--- config.mk ---
export PLATFORM = ihp-sg13g2
export DESIGN_NAME = accum_adder_tree
export DESIGN_NICKNAME = d
export VERILOG_FILES = /design/src/rtl/accum_adder_tree_pkg.sv /design/src/rtl/accum_adder_tree_level.sv /design/src/rtl/accum_adder_tree.sv
export SDC_FILE = /design/constraint.sdc
export NUM_CORES = 1
export LEC_CHECK = 0
export BUFFER_PORTS_ARGS = -buffer_cell sg13g2_buf_2
export CORE_MARGIN = 35
export CORE_UTILIZATION = 44
export CTS_CLUSTER_SIZE = 7
export DETAILED_ROUTE_END_ITERATION = 10
export GPL_TIMING_DRIVEN = 0
export HOLD_SLACK_MARGIN = 0.05
export PLACE_DENSITY = 0.62
export SYNTH_ARGS = -nofsm -noshare
export SYNTH_HDL_FRONTEND = slang
export SYNTH_SLANG_ARGS = --single-unit
--- constraint.sdc ---
create_clock -name clk -period 29 [get_ports clk]
set_input_delay 2.9 -clock clk [delete_from_list [all_inputs] [get_ports clk]]
set_output_delay 2.9 -clock clk [all_outputs]
set_load 0.05 [all_outputs]
--- src/rtl/accum_adder_tree_pkg.sv ---
// accum_adder_tree_pkg: shared sizing helpers and FSM state type for the accumulating adder tree.
package accum_adder_tree_pkg;

    typedef enum logic {IDLE, ACCUM} state_e;

    function automatic int clog2(input int n);
        int r = 0;
        while ((1 << r) < n) r++;
        return r;
    endfunction

    function automatic int levels(input int n);
        return clog2(n);
    endfunction

    // Each level halves the node count, rounding up for an odd leftover.
    function automatic int level_nodes(input int n, input int l);
        int c = n;
        for (int i = 0; i < l; i++) c = (c + 1) / 2;
        return c;
    endfunction

endpackage

--- src/rtl/accum_adder_tree_level.sv ---
// adder_tree_level: one registered reduction stage, pairwise sums with odd leftover passed through,
// carrying valid/first/last alongside the data.
module adder_tree_level #(
    parameter int N_IN = 2,
    parameter int W    = 32
)(
    input  logic                            clk,
    input  logic                            rst,
    input  logic [N_IN-1:0][W-1:0]          sum_i,
    input  logic                            valid_i,
    input  logic                            first_i,
    input  logic                            last_i,
    output logic [(N_IN+1)/2-1:0][W-1:0]    sum_o,
    output logic                            valid_o,
    output logic                            first_o,
    output logic                            last_o
);

    localparam int N_OUT = (N_IN + 1) / 2;

    logic [N_OUT-1:0][W-1:0] sum_d, sum_q;
    logic valid_q, first_q, last_q;

    for (genvar n = 0; n < N_OUT; n++) begin : g_node
        if (2 * n + 1 < N_IN) begin : g_add
            assign sum_d[n] = sum_i[2*n] + sum_i[2*n+1];
        end else begin : g_pass
            assign sum_d[n] = sum_i[2*n];
        end
    end

    always_ff @(posedge clk or posedge rst) begin
        if (rst) begin
            sum_q   <= '0;
            valid_q <= 1'b0;
            first_q <= 1'b0;
            last_q  <= 1'b0;
        end else begin
            sum_q   <= sum_d;
            valid_q <= valid_i;
            first_q <= first_i;
            last_q  <= last_i;
        end
    end

    assign sum_o   = sum_q;
    assign valid_o = valid_q;
    assign first_o = first_q;
    assign last_o  = last_q;

endmodule

--- src/rtl/accum_adder_tree.sv ---
// accum_adder_tree: pipelined INPUT_NUM-way adder tree feeding a first/last framed group accumulator.
// Define ACCUM_ADDER_TREE_SAT_EN for a saturating (sticky within group) accumulator instead of wrap.
module accum_adder_tree
    import accum_adder_tree_pkg::*;
#(
    parameter int INPUT_NUM = 9,
    parameter int IN_WIDTH  = 32,
    parameter int OUT_WIDTH = 48,
    parameter int SIGNED    = 1
)(
    input  logic                                clk,
    input  logic                                rst,
    input  logic [INPUT_NUM-1:0][IN_WIDTH-1:0]  din,
    input  logic                                mul_valid,
    input  logic                                in_first,
    input  logic                                in_last,
    output logic [OUT_WIDTH-1:0]                dout,
    output logic                                dout_valid,
    output logic                                grp_err
);

    localparam int LEVELS = levels(INPUT_NUM);

    logic [INPUT_NUM-1:0][OUT_WIDTH-1:0] ext;
    logic [OUT_WIDTH-1:0] t_sum;
    logic t_valid, t_first, t_last;

    always_comb begin
        for (int i = 0; i < INPUT_NUM; i++)
            ext[i] = SIGNED != 0 ? OUT_WIDTH'($signed(din[i])) : OUT_WIDTH'(din[i]);
    end

    for (genvar l = 0; l < LEVELS; l++) begin : g_lvl
        localparam int NI = level_nodes(INPUT_NUM, l);
        localparam int NO = level_nodes(INPUT_NUM, l + 1);
        logic [NI-1:0][OUT_WIDTH-1:0] s_in;
        logic [NO-1:0][OUT_WIDTH-1:0] s_out;
        logic v_in, f_in, l_in, v_out, f_out, l_out;
        if (l == 0) begin : g_src
            assign s_in = ext;
            assign v_in = mul_valid;
            assign f_in = in_first;
            assign l_in = in_last;
        end else begin : g_src
            assign s_in = g_lvl[l-1].s_out;
            assign v_in = g_lvl[l-1].v_out;
            assign f_in = g_lvl[l-1].f_out;
            assign l_in = g_lvl[l-1].l_out;
        end
        adder_tree_level #(.N_IN(NI), .W(OUT_WIDTH)) u_level (
            .clk(clk), .rst(rst), .sum_i(s_in), .valid_i(v_in), .first_i(f_in), .last_i(l_in),
            .sum_o(s_out), .valid_o(v_out), .first_o(f_out), .last_o(l_out)
        );
    end

    if (LEVELS == 0) begin : g_flat
        assign t_sum   = ext[0];
        assign t_valid = mul_valid;
        assign t_first = in_first;
        assign t_last  = in_last;
    end else begin : g_tail
        assign t_sum   = g_lvl[LEVELS-1].s_out[0];
        assign t_valid = g_lvl[LEVELS-1].v_out;
        assign t_first = g_lvl[LEVELS-1].f_out;
        assign t_last  = g_lvl[LEVELS-1].l_out;
    end

    state_e state_q;
    logic [OUT_WIDTH-1:0] acc_q, acc_d, acc_sum, dout_q;
    logic dout_valid_q, grp_err_q, start;

    // A beat in IDLE opens a group even without t_first.
    assign start = state_q == IDLE || t_first;
    assign acc_d = start ? t_sum : acc_sum;

`ifdef ACCUM_ADDER_TREE_SAT_EN
    logic sat_q, carry, ovf;
    logic [OUT_WIDTH-1:0] raw;
    assign {carry, raw} = {1'b0, acc_q} + {1'b0, t_sum};
    assign ovf = SIGNED != 0 ? (acc_q[OUT_WIDTH-1] == t_sum[OUT_WIDTH-1]) && (raw[OUT_WIDTH-1] != acc_q[OUT_WIDTH-1])
                             : carry;
    assign acc_sum = sat_q ? acc_q :
                     !ovf ? raw :
                     SIGNED == 0 ? '1 :
                     acc_q[OUT_WIDTH-1] ? {1'b1, {(OUT_WIDTH-1){1'b0}}} : {1'b0, {(OUT_WIDTH-1){1'b1}}};
    always_ff @(posedge clk or posedge rst) begin
        if (rst) sat_q <= 1'b0;
        else if (t_valid) sat_q <= !start && (sat_q || ovf);
    end
`else
    assign acc_sum = acc_q + t_sum;
`endif

    always_ff @(posedge clk or posedge rst) begin
        if (rst) begin
            state_q      <= IDLE;
            acc_q        <= '0;
            dout_q       <= '0;
            dout_valid_q <= 1'b0;
            grp_err_q    <= 1'b0;
        end else begin
            dout_valid_q <= t_valid && t_last;
            grp_err_q    <= t_valid && t_first && state_q == ACCUM;
            if (t_valid) begin
                acc_q   <= acc_d;
                state_q <= t_last ? IDLE : ACCUM;
                if (t_last) dout_q <= acc_d;
            end
        end
    end

    assign dout       = dout_q;
    assign dout_valid = dout_valid_q;
    assign grp_err    = grp_err_q;

endmodule

==> Word level (Yosys, flattened, before mapping) <==
Cells that the tools add are included.
W data, S select, Z words.
{ "op_classes": {"addsub": 9, "div_mod_pow": 0, "mux": 2, "n_shift": 0, "bitwise": 1, "reduce_logical": 5, "order_cmp": 0, "multipliers": 0, "eq_ne": 0} }
{ "op_table": {"columns": ["op", "count"], "rows": [
  ["$add A48 B48 Y48", 5],
  ["$add A32 B32 Y33", 4],
  ["$mux W48", 1],
  ["$logic_and A1 B1 Y1", 3],
  ["$reduce_and A2 Y1", 1],
  ["$logic_or A1 B1 Y1", 1],
  ["$mux W1", 1],
  ["$not A1 Y1", 1]
]} }
{ "word_totals": {"inputBits": 293, "latchBits": 0, "mem_bits_rw": 0, "wordCells": 45, "reg_bits": 591, "rom_bits": 0, "out_inout_bits": 50, "mem_count": 0} }

==> Logic depth before layout (Yosys ltp) <==
Gate-level depths: netlist (run 1).
{ "logic_depth": {"ltp_word": 3, "mapped_depth": 27, "depth_no_buf": 18} }

==> Cells and area by module <==
A second synthesis (run 1) with hierarchy kept.
{ "unflattened": {"hier_cells": 5423, "area_unflattened_um2": 79467.2} }
{ "modules_own_cells": {"columns": ["module", "seq_area_each_um2", "area_per_inst_um2", "n_inst", "cells_per_inst"], "rows": [
  ["adder_tree_level (g_lvl[0].u_level)", 11904.3, 31128.5, 1, 2182],
  ["adder_tree_level (g_lvl[1].u_level)", 7201.4, 16461.3, 1, 1032],
  ["accum_adder_tree", 4849.9, 15098.2, 1, 1139],
  ["adder_tree_level (g_lvl[2].u_level)", 4849.9, 9565.3, 1, 559],
  ["adder_tree_level (g_lvl[3].u_level)", 2498.4, 7213.9, 1, 511]
]} }

==> Worst setup path before layout (run 1) <==
OpenSTA, ideal clock, no wires.
{ "synth_timing": {"kind": "input port to flip-flop", "from": "input din[32] (netlist bit)", "to": "register g_lvl[0].u_level.sum_q (netlist bit g_lvl[0].u_level.sum_o[46])", "setup_time_ns": 0.121, "setup_slack_ns": 23.593, "arrival_ns": 5.286, "cell_stages": 21, "path_cell_list": "a21o_1 -> a221oi_1 -> nor2_1 -> o21ai_1 -> buf_2 -> a21o_1 -> a221oi_1 -> nor2_1 -> a221oi_1 -> nand2b_1 -> a221oi_1 -> buf_2 -> a21oi_2 -> a221oi_1 -> or4_1 -> buf_2 -> nand3b_1 -> nand3_1 -> a221oi_1 -> a21oi_1 -> nor2_1"} }
{ "synth_rtl": {"columns": ["element", "line", "rtl"], "rows": [
  ["from (decl)", "accum_adder_tree.sv:13", "input logic [INPUT_NUM-1:0][IN_WIDTH-1:0] din,"],
  ["to (signal assigned)", "accum_adder_tree_level.sv:39", "sum_q <= sum_d;"],
  ["to (decl)", "accum_adder_tree_level.sv:21", "logic [N_OUT-1:0][W-1:0] sum_d, sum_q;"]
]} }

==> results of run 1 <==
==> cell families after synthesis <==
group,Yosys count,synth area share (%)
AO/OA/AOI/OAI,871,15.2
buffers and inverters,666,8.08
XOR/XNOR,635,15.8
AND/OR/NAND/NOR,1207,17.6
flip-flops,503,42.2
multiplexers,36,1.12
==> power by group through the flow <==
| stage | sequential [mW] | clock (mW) | combinational, mW |
|---|---|---|---|
| global placement | 1.38 | 0 | 1.23 |
| floorplan | 1.40 | 0 | 0.960 |
| global route | 1.34 | 0.744 | 1.41 |
| finish | 1.32 | 0.709 | 1.26 |
| CTS | 1.33 | 0.717 | 1.27 |
| detailed placement | 1.33 | 0 | 1.26 |
==> routing by layer <==
layer / track usage, % / wire length, microns / part of all wire [%] / vias to the layer above
Metal5: 0 / 28 / 0.024 / -
Metal2: 19.1 / 62300 / 54 / 11400
Metal3: 12.6 / 50400 / 44 / 419
Metal4: 0.0785 / 2690 / 2.3 / 4
Metal1: - / - / - / 14100
==> stage by stage <==
| step | cell area [sq um] | worst slack (ns) | power [mW] | hold slack [ns] | utilization [%] |
|---|---|---|---|---|---|
| 2_1_floorplan | 58400 | 17.44 | 2.36 | 0.184 | - |
| 3_3_place_gp | 60400 | 13.97 | 2.61 | 0.184 | 46.2 |
| 3_5_place_dp | 61500 | 22.94 | 2.60 | 0.184 | 47.0 |
| 4_1_cts | 65900 | 23.34 | 3.31 | 0.170 | 50.4 |
| 5_1_grt | 65900 | 23.04 | 3.49 | 0.182 | 50.4 |
| 6_report | 65900 | 23.31 | 3.29 | 0.186 | 50.4 |
==> sequential cells by signal (all words and copies together), names as in the netlist <==
signal	count
dout	48
g_lvl.u_level.last_o	4
state_q	1
dout_valid	1
g_lvl.u_level.first_o	4
grp_err	1
g_lvl.u_level.valid_o	4
acc_q	48
g_lvl.u_level.sum_o	392
==> Yosys cell counts (all sizes together), types with 36 or more instances <==
cell type / count / share of area, %
a21o: 121 / 2.6
a21oi: 264 / 4.2
a221oi: 65 / 1.6
a22oi: 67 / 1.2
and2: 77 / 1.2
buf: 477 / 6.3
dfrbpq: 503 / 42
inv: 189 / 1.8
mux2: 36 / 1.1
nand2: 287 / 3.6
nand2b: 77 / 1.2
nand3: 90 / 1.4
nor2: 335 / 4.2
nor3: 90 / 1.4
nor4: 36 / 0.75
o21ai: 354 / 5.5
or2: 72 / 1.1
xnor2: 477 / 12
xor2: 158 / 3.9
==> cells in the final DEF, fill, tap and decap left out, types with 88 or more instances in the layout <==
master    instances
buf_1           584
dfrbpq_1        503
xnor2_1         477
o21ai_1         354
nor2_1          335
nand2_1         287
a21oi_1         250
buf_2           243
inv_1           190
xor2_1          158
a21o_1          121
buf_16           98
nand3_1          90
nor3_1           88
==> layout make-up <==
type / instances / area, sq um / area share (%)
multi-input combinational: 2749 / 29100 / 44.1
timing repair buffer: 367 / 3060 / 4.65
clock buffer: 97 / 4400 / 6.68
buffer: 477 / 3690 / 5.61
inverter: 189 / 1030 / 1.56
clock inverter: 1 / 5.44 / 0.00826
sequential: 503 / 24600 / 37.4
==> how the worst max path moves through the flow <==
| stage | from | to | cells past startpoint | slack (ns) |
|---|---|---|---|---|
| CTS | din[32] | g_lvl[0].u_level.sum_o[46] | 22 | 23.34 |
| finish | din[32] | g_lvl[0].u_level.sum_o[46] | 22 | 23.31 |
| global route | din[32] | g_lvl[0].u_level.sum_o[46] | 22 | 23.04 |
| floorplan | rst | acc_q[0] | 1 | 17.44 |
| global placement | rst | g_lvl[0].u_level.sum_o[176] | 2 | 13.97 |
| detailed placement | din[97] | g_lvl[0].u_level.sum_o[79] | 21 | 22.94 |
==> reports/metrics.cfg, run 1 <==
[worst_setup_path]
critPathArrivalTime_ns=5.90
crit_family=compound AO/OA/AOI/OAI gates
critPathSlowestCell=a221oi_1
worstPathCellList=buf_2, a21o_1, a221oi_1, nor2_1, o21ai_1, buf_2, a21o_1, a221oi_1, nor2_1, a221oi_1, nand2b_1, a221oi_1, buf_2, a21oi_2, a221oi_1, or4_1, buf_2, nand3b_1, nand3_1, a221oi_1, a21oi_1, nor2_1
worstReg2RegEnd=g_lvl[2].u_level.sum_o[46]
cp-start-kind=input port
worstPathMaxFanout=4
crit_path_end_kind=register
r2r-start=g_lvl[1].u_level.sum_o[7]
cp_num_buf_inv=4
required_ns=29.21
slowest_delay_ns=0.28
path_common_cell=a221oi_1
path_class=input port to register
r2r_slack_ns=25.32
r2r_cells=25

[cts]
ctsResizeCount=0
clk_pin_slew_ns=0.02
cts_setup_buffers=0
cts_tree=built
cts_hold_buf=0
numCtsBuffers=89
cts_root_buffer=buf_16
cts_max_level=4
clk_path_buf_depth=3
cts_num_sinks=503
clk_latency_ns=0.34

[floorplanning]
start_util_pct=44.7
die_h_microns=434
core-area_sq_um=131000
num_io_pins=343
die-area_sq_um=189000
rows=95
die-width_microns=434
tapCellCount=0

[job]
drv_cap=0

[place]
place_congestion=0.537
dp_hpwl_microns=93700
io_buffers=220
placedCellCount=4285

[global_routing]
grt_overflow=0
grt_max_degree=17
grt_antenna_before_repair=3
grt_pass1_wl_microns=175000
track_usage_pct=7.79
grt_pass1_vias=25800

[sta]
fin_crit_sh_pct=19.6
setup_viol=0
max_freq_ghz=0.176
slew_headroom_pct=85.9
worst_clock_skew_ns=0.0100
rsz0062_at_grt=false
drv_slew=0
tightest_slew_ns=0.354
drv_fanout=1
min_period_ns=5.69
hold_viol_final=0
fin_setup_tns_ns=0

[finish]
final_cells=4383
diodes=0
layout.nets=4669
drive_gt1_share_pct=8.60
n_fill_cell=7617
area_delta_synth_final_pct=12.8

[drt]
drtAntennaViolNets=0
vias=26000
wl_per_cell_microns=26.3
drt-total-wl_microns=115000
post-route-drc-count=0
firstDrtPassIters=5
via_per_inst=5.93
drtIter0Drc=1257

[power_and_ir_drop]
powerDensity_nw_per_um2=50.0
p_leak_nw=4440
vdd_drop_max_mv=0.988
internal_power_mw=2.30
swShare_pct=30.0
p_sw_mw=0.988
p_clk_share_pct=21.5
combPwrFrac_pct=38.2
p_seq_share_pct=40.2

[worst_hold_path]
hold_class=register to register
hold_start=g_lvl[1].u_level.sum_o[108]
whs_endpoint=g_lvl[2].u_level.sum_o[60]
min_path_cells=0

[synthesis]
synthCells=3918
synthesis.area_sq_um=58400
avgSynthCellArea_sq_um=14.9
synth_flop_cell=dfrbpq_1
yosysSeqAreaShare_pct=42.2
ys_ff_latch=503
syn-num-nets=4211
yosys_warnings=1
synth_cell_types=33

[status]
status=complete, but fails checks
violations=fanout limit

No activity file was read; power rests on OpenSTA's default activity.
==> run 2: changes to the inputs <==
--- a/config.mk
+++ b/config.mk
@@ -12,7 +12,7 @@
 export DETAILED_ROUTE_END_ITERATION = 10
 export GPL_TIMING_DRIVEN = 0
 export HOLD_SLACK_MARGIN = 0.05
-export PLACE_DENSITY = 0.62
+export PLACE_DENSITY = 0.64
 export SYNTH_ARGS = -nofsm -noshare
 export SYNTH_HDL_FRONTEND = slang
 export SYNTH_SLANG_ARGS = --single-unit
==> constraint.sdc (replaced) <==
create_clock -name clk -period 5 [get_ports clk]
set_input_delay 0.5 -clock clk [delete_from_list [all_inputs] [get_ports clk]]
set_output_delay 0.5 -clock clk [all_outputs]
set_load 0.05 [all_outputs]
==> run 2 against run 1 <==
  * The run still ends with fanout limit unresolved
  * Register-to-register slack got worse by 24 ns
  * Total power increased to 5.8 times the previous value
  * Worst setup slack got worse by 22 ns
  * Via count up 0.52%
  * Sequential power increased to 5.8 times the previous value
  * Clock skew decreased by 0.0019 ns
  * Count of clock-buffer cells in the layout did not move
  * Cell count did not move
  * Combinational power rose to 5.8 times the previous value
  * Final area is essentially flat
  * Worst hold slack better by 0.0013 ns
  * First-iteration DRC count increased by 6.7%
  * Critical endpoint is now g_lvl[2].u_level.sum_o[47]
==> reports/metrics.cfg, run 2 (synthesis results as in run 1) <==
[status]
status=complete, but fails checks
violations=fanout limit

[drt]
wl_per_cell_microns=26.4
drt-metal2-wl_microns=62100
vias=26100
highest_layer=Metal5
wl_metal3_microns=49800
drtIter0Drc=1341
via_per_inst=5.96
drtAntennaViolNets=0
firstDrtPassIters=5
drt-total-wl_microns=116000
post-route-drc-count=0
dr_wl_metal4_microns=3500

[worst_setup_path]
setup.worst_path.start=g_lvl[1].u_level.sum_o[7]
crit_end=g_lvl[2].u_level.sum_o[47]
critPathArrivalTime_ns=3.86
r2r-start=g_lvl[1].u_level.sum_o[7]
r2r_slack_ns=1.35
crit_path_end_kind=register
worstPathMaxFanout=8
slowest_delay_ns=0.24
critPathSlowestCell=nor4_1
worstReg2RegEnd=g_lvl[2].u_level.sum_o[47]
required_ns=5.21
path_common_cell=a221oi_1
cp-start-kind=register
path_class=register to register
r2r_cells=25

[floorplanning]
die-area_sq_um=189000
die-width_microns=434
start_util_pct=44.7
num_io_pins=343
tapCellCount=0
core-area_sq_um=131000
rows=95
die_h_microns=434

[finish]
fin_area_sq_um=65900
largest_reg_flops=392
diodes=0
multi_input_area_sq_um=29100
final_common_cell=buf_1
final_cells=4383
layout_common_cells=buf_1, dfrbpq_1, xnor2_1
register_area_sq_um=24600
layout.nets=4669
drive_gt1_share_pct=8.62
n_fill_cell=7557
area_delta_synth_final_pct=12.8

[sta]
fin_crit_sh_pct=73.1
drv_slew=0
drv_fanout=1
min_period_ns=3.65
hold_viol_final=0
max_freq_ghz=0.274
worst_clock_skew_ns=0.00811
slew_headroom_pct=85.1
tightest_slew_ns=0.375
setup_viol=0
rsz0062_at_grt=false

[cts]
cts_num_sinks=503
ctsResizeCount=0
cts_hold_buf=0
cts_setup_buffers=0
clk_latency_ns=0.34
clk_path_buf_depth=3
cts_max_level=4
cts_tree=built
numCtsBuffers=89
cts_root_buffer=buf_16
clk_pin_slew_ns=0.02

[place]
placed_cell_area_sq_um=61500
placedCellCount=4285
dp_hpwl_microns=94000
place_congestion=0.539
io_buffers=220

[job]
drv_cap=0

[worst_hold_path]
hold_class=register to register

[global_routing]
grt_antenna_before_repair=1
grt_max_degree=17
grt_pass1_wl_microns=174000
grt_overflow=0
track_usage_pct=7.78
grt_pass1_vias=25800

[power_and_ir_drop]
powerDensity_nw_per_um2=290
vdd_drop_max_mv=12.0
p_leak_nw=4450

==> run 2: area by class of cell <==
class / count / area share, %
inverter: 189 / 1.56
timing repair buffer: 367 / 4.65
clock inverter: 1 / 0.00826
clock buffer: 97 / 6.68
sequential: 503 / 37.4
buffer: 477 / 5.61
multi-input combinational: 2749 / 44.1
==> run 2: worst max-delay path: cells and delay by family (launching register included) <==
kind,cells,cell delay [ns]
DFF,1,0.19
buffers and inverters,7,0.79
AOI/OAI and AO/OA,12,1.50
and+or+nand+nor,6,1.03
==> run 2: stage by stage <==
step / utilization, % / power, mW / TNS, ns / setup WS [ns] / hold slack (ns)
floorplan: - / 13.6 / 0 / 0.0426 / 0.184
global placement: 46.2 / 15.0 / -893.22 / -2.12 / 0.184
detailed placement: 47.0 / 15.1 / 0 / 1.28 / 0.184
CTS: 50.4 / 19.2 / 0 / 1.26 / 0.158
global route: 50.4 / 20.3 / 0 / 0.976 / 0.146
finish: 50.4 / 19.1 / 0 / 1.35 / 0.188
==> run 2: how the worst min path moves through the flow <==
stage / startpoint / end / slack [ns] / cells after the start
floorplan: g_lvl[0].u_level.first_o / g_lvl[1].u_level.first_o / 0.18 / 0
global placement: g_lvl[0].u_level.sum_o[202] / g_lvl[1].u_level.sum_o[106] / 0.18 / 0
detailed placement: g_lvl[0].u_level.sum_o[200] / g_lvl[1].u_level.sum_o[104] / 0.18 / 0
CTS: in_last / g_lvl[0].u_level.last_o / 0.16 / 1
global route: in_last / g_lvl[0].u_level.last_o / 0.15 / 1
finish: g_lvl[1].u_level.sum_o[111] / g_lvl[2].u_level.sum_o[63] / 0.19 / 0
==> run 2: metal layers <==
metal / vias up / GRT usage [%]
Metal5: - / 0
Metal4: 12 / 0.225
Metal3: 463 / 12.4
Metal2: 11500 / 19.1
Metal1: 14100 / -
==> run 2: where the power goes <==
| part | switching (mW) | internal (mW) |
|---|---|---|
| clock network | 1.28 | 2.81 |
| registers | 0.375 | 7.32 |
| logic | 4.10 | 3.22 |
| total | 5.76 | 13.3 |
==> run 3: changes to the inputs <==
--- a/config.mk
+++ b/config.mk
@@ -12,7 +12,7 @@
 export DETAILED_ROUTE_END_ITERATION = 10
 export GPL_TIMING_DRIVEN = 0
 export HOLD_SLACK_MARGIN = 0.05
-export PLACE_DENSITY = 0.64
+export PLACE_DENSITY = 0.62
 export SYNTH_ARGS = -nofsm -noshare
 export SYNTH_HDL_FRONTEND = slang
 export SYNTH_SLANG_ARGS = --single-unit
==> constraint.sdc (replaced) <==
create_clock -name clk -period 3.5 [get_ports clk]
set_input_delay 0.35 -clock clk [delete_from_list [all_inputs] [get_ports clk]]
set_output_delay 0.35 -clock clk [all_outputs]
set_load 0.05 [all_outputs]
==> run 3 against run 2 <==
  * The flow still finishes with violations (fanout limit)
  * Global-route usage barely moved
  * Sequential share of layout area fell by 0.46 points
  * Final area rose by 1.3%
  * Non-clock buffer count rose by 61
  * Critical endpoint is now g_lvl[2].u_level.sum_o[44]
  * Largest power group unchanged
  * Highest routed layer unchanged
==> reports/metrics.cfg, run 3 (synthesis results as in run 1) <==
[worst_setup_path]
critPathArrivalTime_ns=3.65
required_ns=3.71
r2r_slack_ns=0.06
crit_path_end_kind=register
worstPathMaxFanout=8
crit_end=g_lvl[2].u_level.sum_o[44]
worstReg2RegEnd=g_lvl[2].u_level.sum_o[44]
setup.worst_path.start=g_lvl[1].u_level.sum_o[55]
cp-start-kind=register
r2r-start=g_lvl[1].u_level.sum_o[55]
r2r_cells=26
path_class=register to register

[finish]
largest_reg_flops=392
layout_common_cells=buf_1, dfrbpq_1, xnor2_1
n_fill_cell=7491
register_area_sq_um=24700
area_delta_synth_final_pct=14.2
layout.nets=4730
multi_input_area_sq_um=29100
diodes=0
final_cells=4444
final_core_util_pct=51.0
drive_gt1_share_pct=8.91
final_common_cell=buf_1

[sta]
fin_crit_sh_pct=98.3
min_period_ns=3.44
setup_viol=0
drv_fanout=1
slew_headroom_pct=86.4
hold_viol_final=0
tightest_slew_ns=0.342
rsz0062_at_grt=true
drv_slew=0
worst_clock_skew_ns=0.0141
max_freq_ghz=0.291

[floorplanning]
tapCellCount=0
start_util_pct=44.7
die_h_microns=434
core-area_sq_um=131000
num_io_pins=343
rows=95
die-width_microns=434
die-area_sq_um=189000

[status]
status=complete, but fails checks
violations=fanout limit

[global_routing]
grt_pass1_wl_microns=173000
track_usage_pct=7.75
grt_pass1_vias=25800
grt_overflow=0
grt_max_degree=17
grt_antenna_before_repair=2

[cts]
cts_max_level=4
cts_num_sinks=503
clk_path_buf_depth=3
cts_root_buffer=buf_16
numCtsBuffers=89
clk_latency_ns=0.34
clk_pin_slew_ns=0.02
cts_tree=built

[drt]
vias=26300
drt-total-wl_microns=116000
wl_per_cell_microns=26.1
post-route-drc-count=0
firstDrtPassIters=4
via_per_inst=5.92
drtIter0Drc=1289
drtAntennaViolNets=0

[power_and_ir_drop]
vdd_drop_max_mv=12.1
p_leak_nw=4420
powerDensity_nw_per_um2=413

[place]
dp_hpwl_microns=93300
io_buffers=220
placedCellCount=4285
place_congestion=0.537

[worst_hold_path]
hold_class=input port to register
hold_start=din[278]

[job]
drv_cap=0

[run 3: critical path, cell delays in order, from the launching register on]
cell	delay, ns
dfrbpq_1	0.19
buf_8	0.09
a21o_1	0.14
a21oi_2	0.07
and3_1	0.14
buf_8	0.08
a221oi_1	0.10
nor4_2	0.23
buf_1	0.11
buf_1	0.06
nand2_1	0.06
a22oi_1	0.20
a21oi_2	0.14
nor4_2	0.27
nor4_2	0.11
nor4_2	0.19
nand2b_1	0.11
a221oi_1	0.17
buf_2	0.12
a221oi_1	0.06
nor3_1	0.11
o21ai_1	0.12
a21o_1	0.15
buf_8	0.09
buf_16	0.07
buf_16	0.08
a21oi_2	0.06
[run 3: layout make-up]
cell class	instances	share of cell area (%)
flip-flops and latches	503	36.9
inverters	189	1.55
repair buffers	431	5.78
clock buffers	97	6.59
plain buffers	474	5.50
clock inverters	1	0.00816
multi-input cells	2749	43.6
[run 3: power by group]
part	switching, mW	total, mW	internal [mW]
combinational	5.90	10.7	4.77
sequential	0.538	11.0	10.5
clock	1.85	5.87	4.02
[run 3: how the worst min path moves through the flow]
stage,to,depth (start not counted),slack (ns)
after floorplan,g_lvl[1].u_level.first_o,0,0.18
after global placement,g_lvl[1].u_level.sum_o[106],0,0.18
after detailed placement,g_lvl[2].u_level.sum_o[60],0,0.18
after CTS,g_lvl[0].u_level.sum_o[204],1,0.05
after global routing,g_lvl[0].u_level.sum_o[214],1,0.05
final,g_lvl[0].u_level.sum_o[214],1,0.11
[run 3: per-layer routing]
metal | global-route usage (%) | vias to the layer above | wire, microns
Metal5 | 0 | - | 31
Metal4 | 0.0938 | 6 | 2970
Metal3 | 12.5 | 426 | 50600
Metal2 | 19.1 | 11600 | 62300
Metal1 | - | 14300 | -
[run 3: what timing repair did]
action	in CTS	in global routing
hold buffers	29	2
endpoints found under the hold margin	29	2
pin swaps	7	35
setup endpoints to repair	9	29
gates resized for setup	6	14
setup buffers	5	28
[run 3: metrics by stage]
step | setup slack, ns | power, mW | TNS (ns) | instance area, sq um | hold WS [ns]
after floorplan | 0.552 | 19.3 | 0 | 58400 | 0.184
after global placement | -0.522 | 21.3 | -105.20 | 60400 | 0.184
after detailed placement | -0.183 | 21.5 | -1.47 | 61500 | 0.184
after CTS | 0.00428 | 27.5 | 0 | 66500 | 0.0517
after global routing | -0.209 | 29.2 | -2.64 | 66700 | 0.0512
final | 0.0608 | 27.5 | 0 | 66700 | 0.107
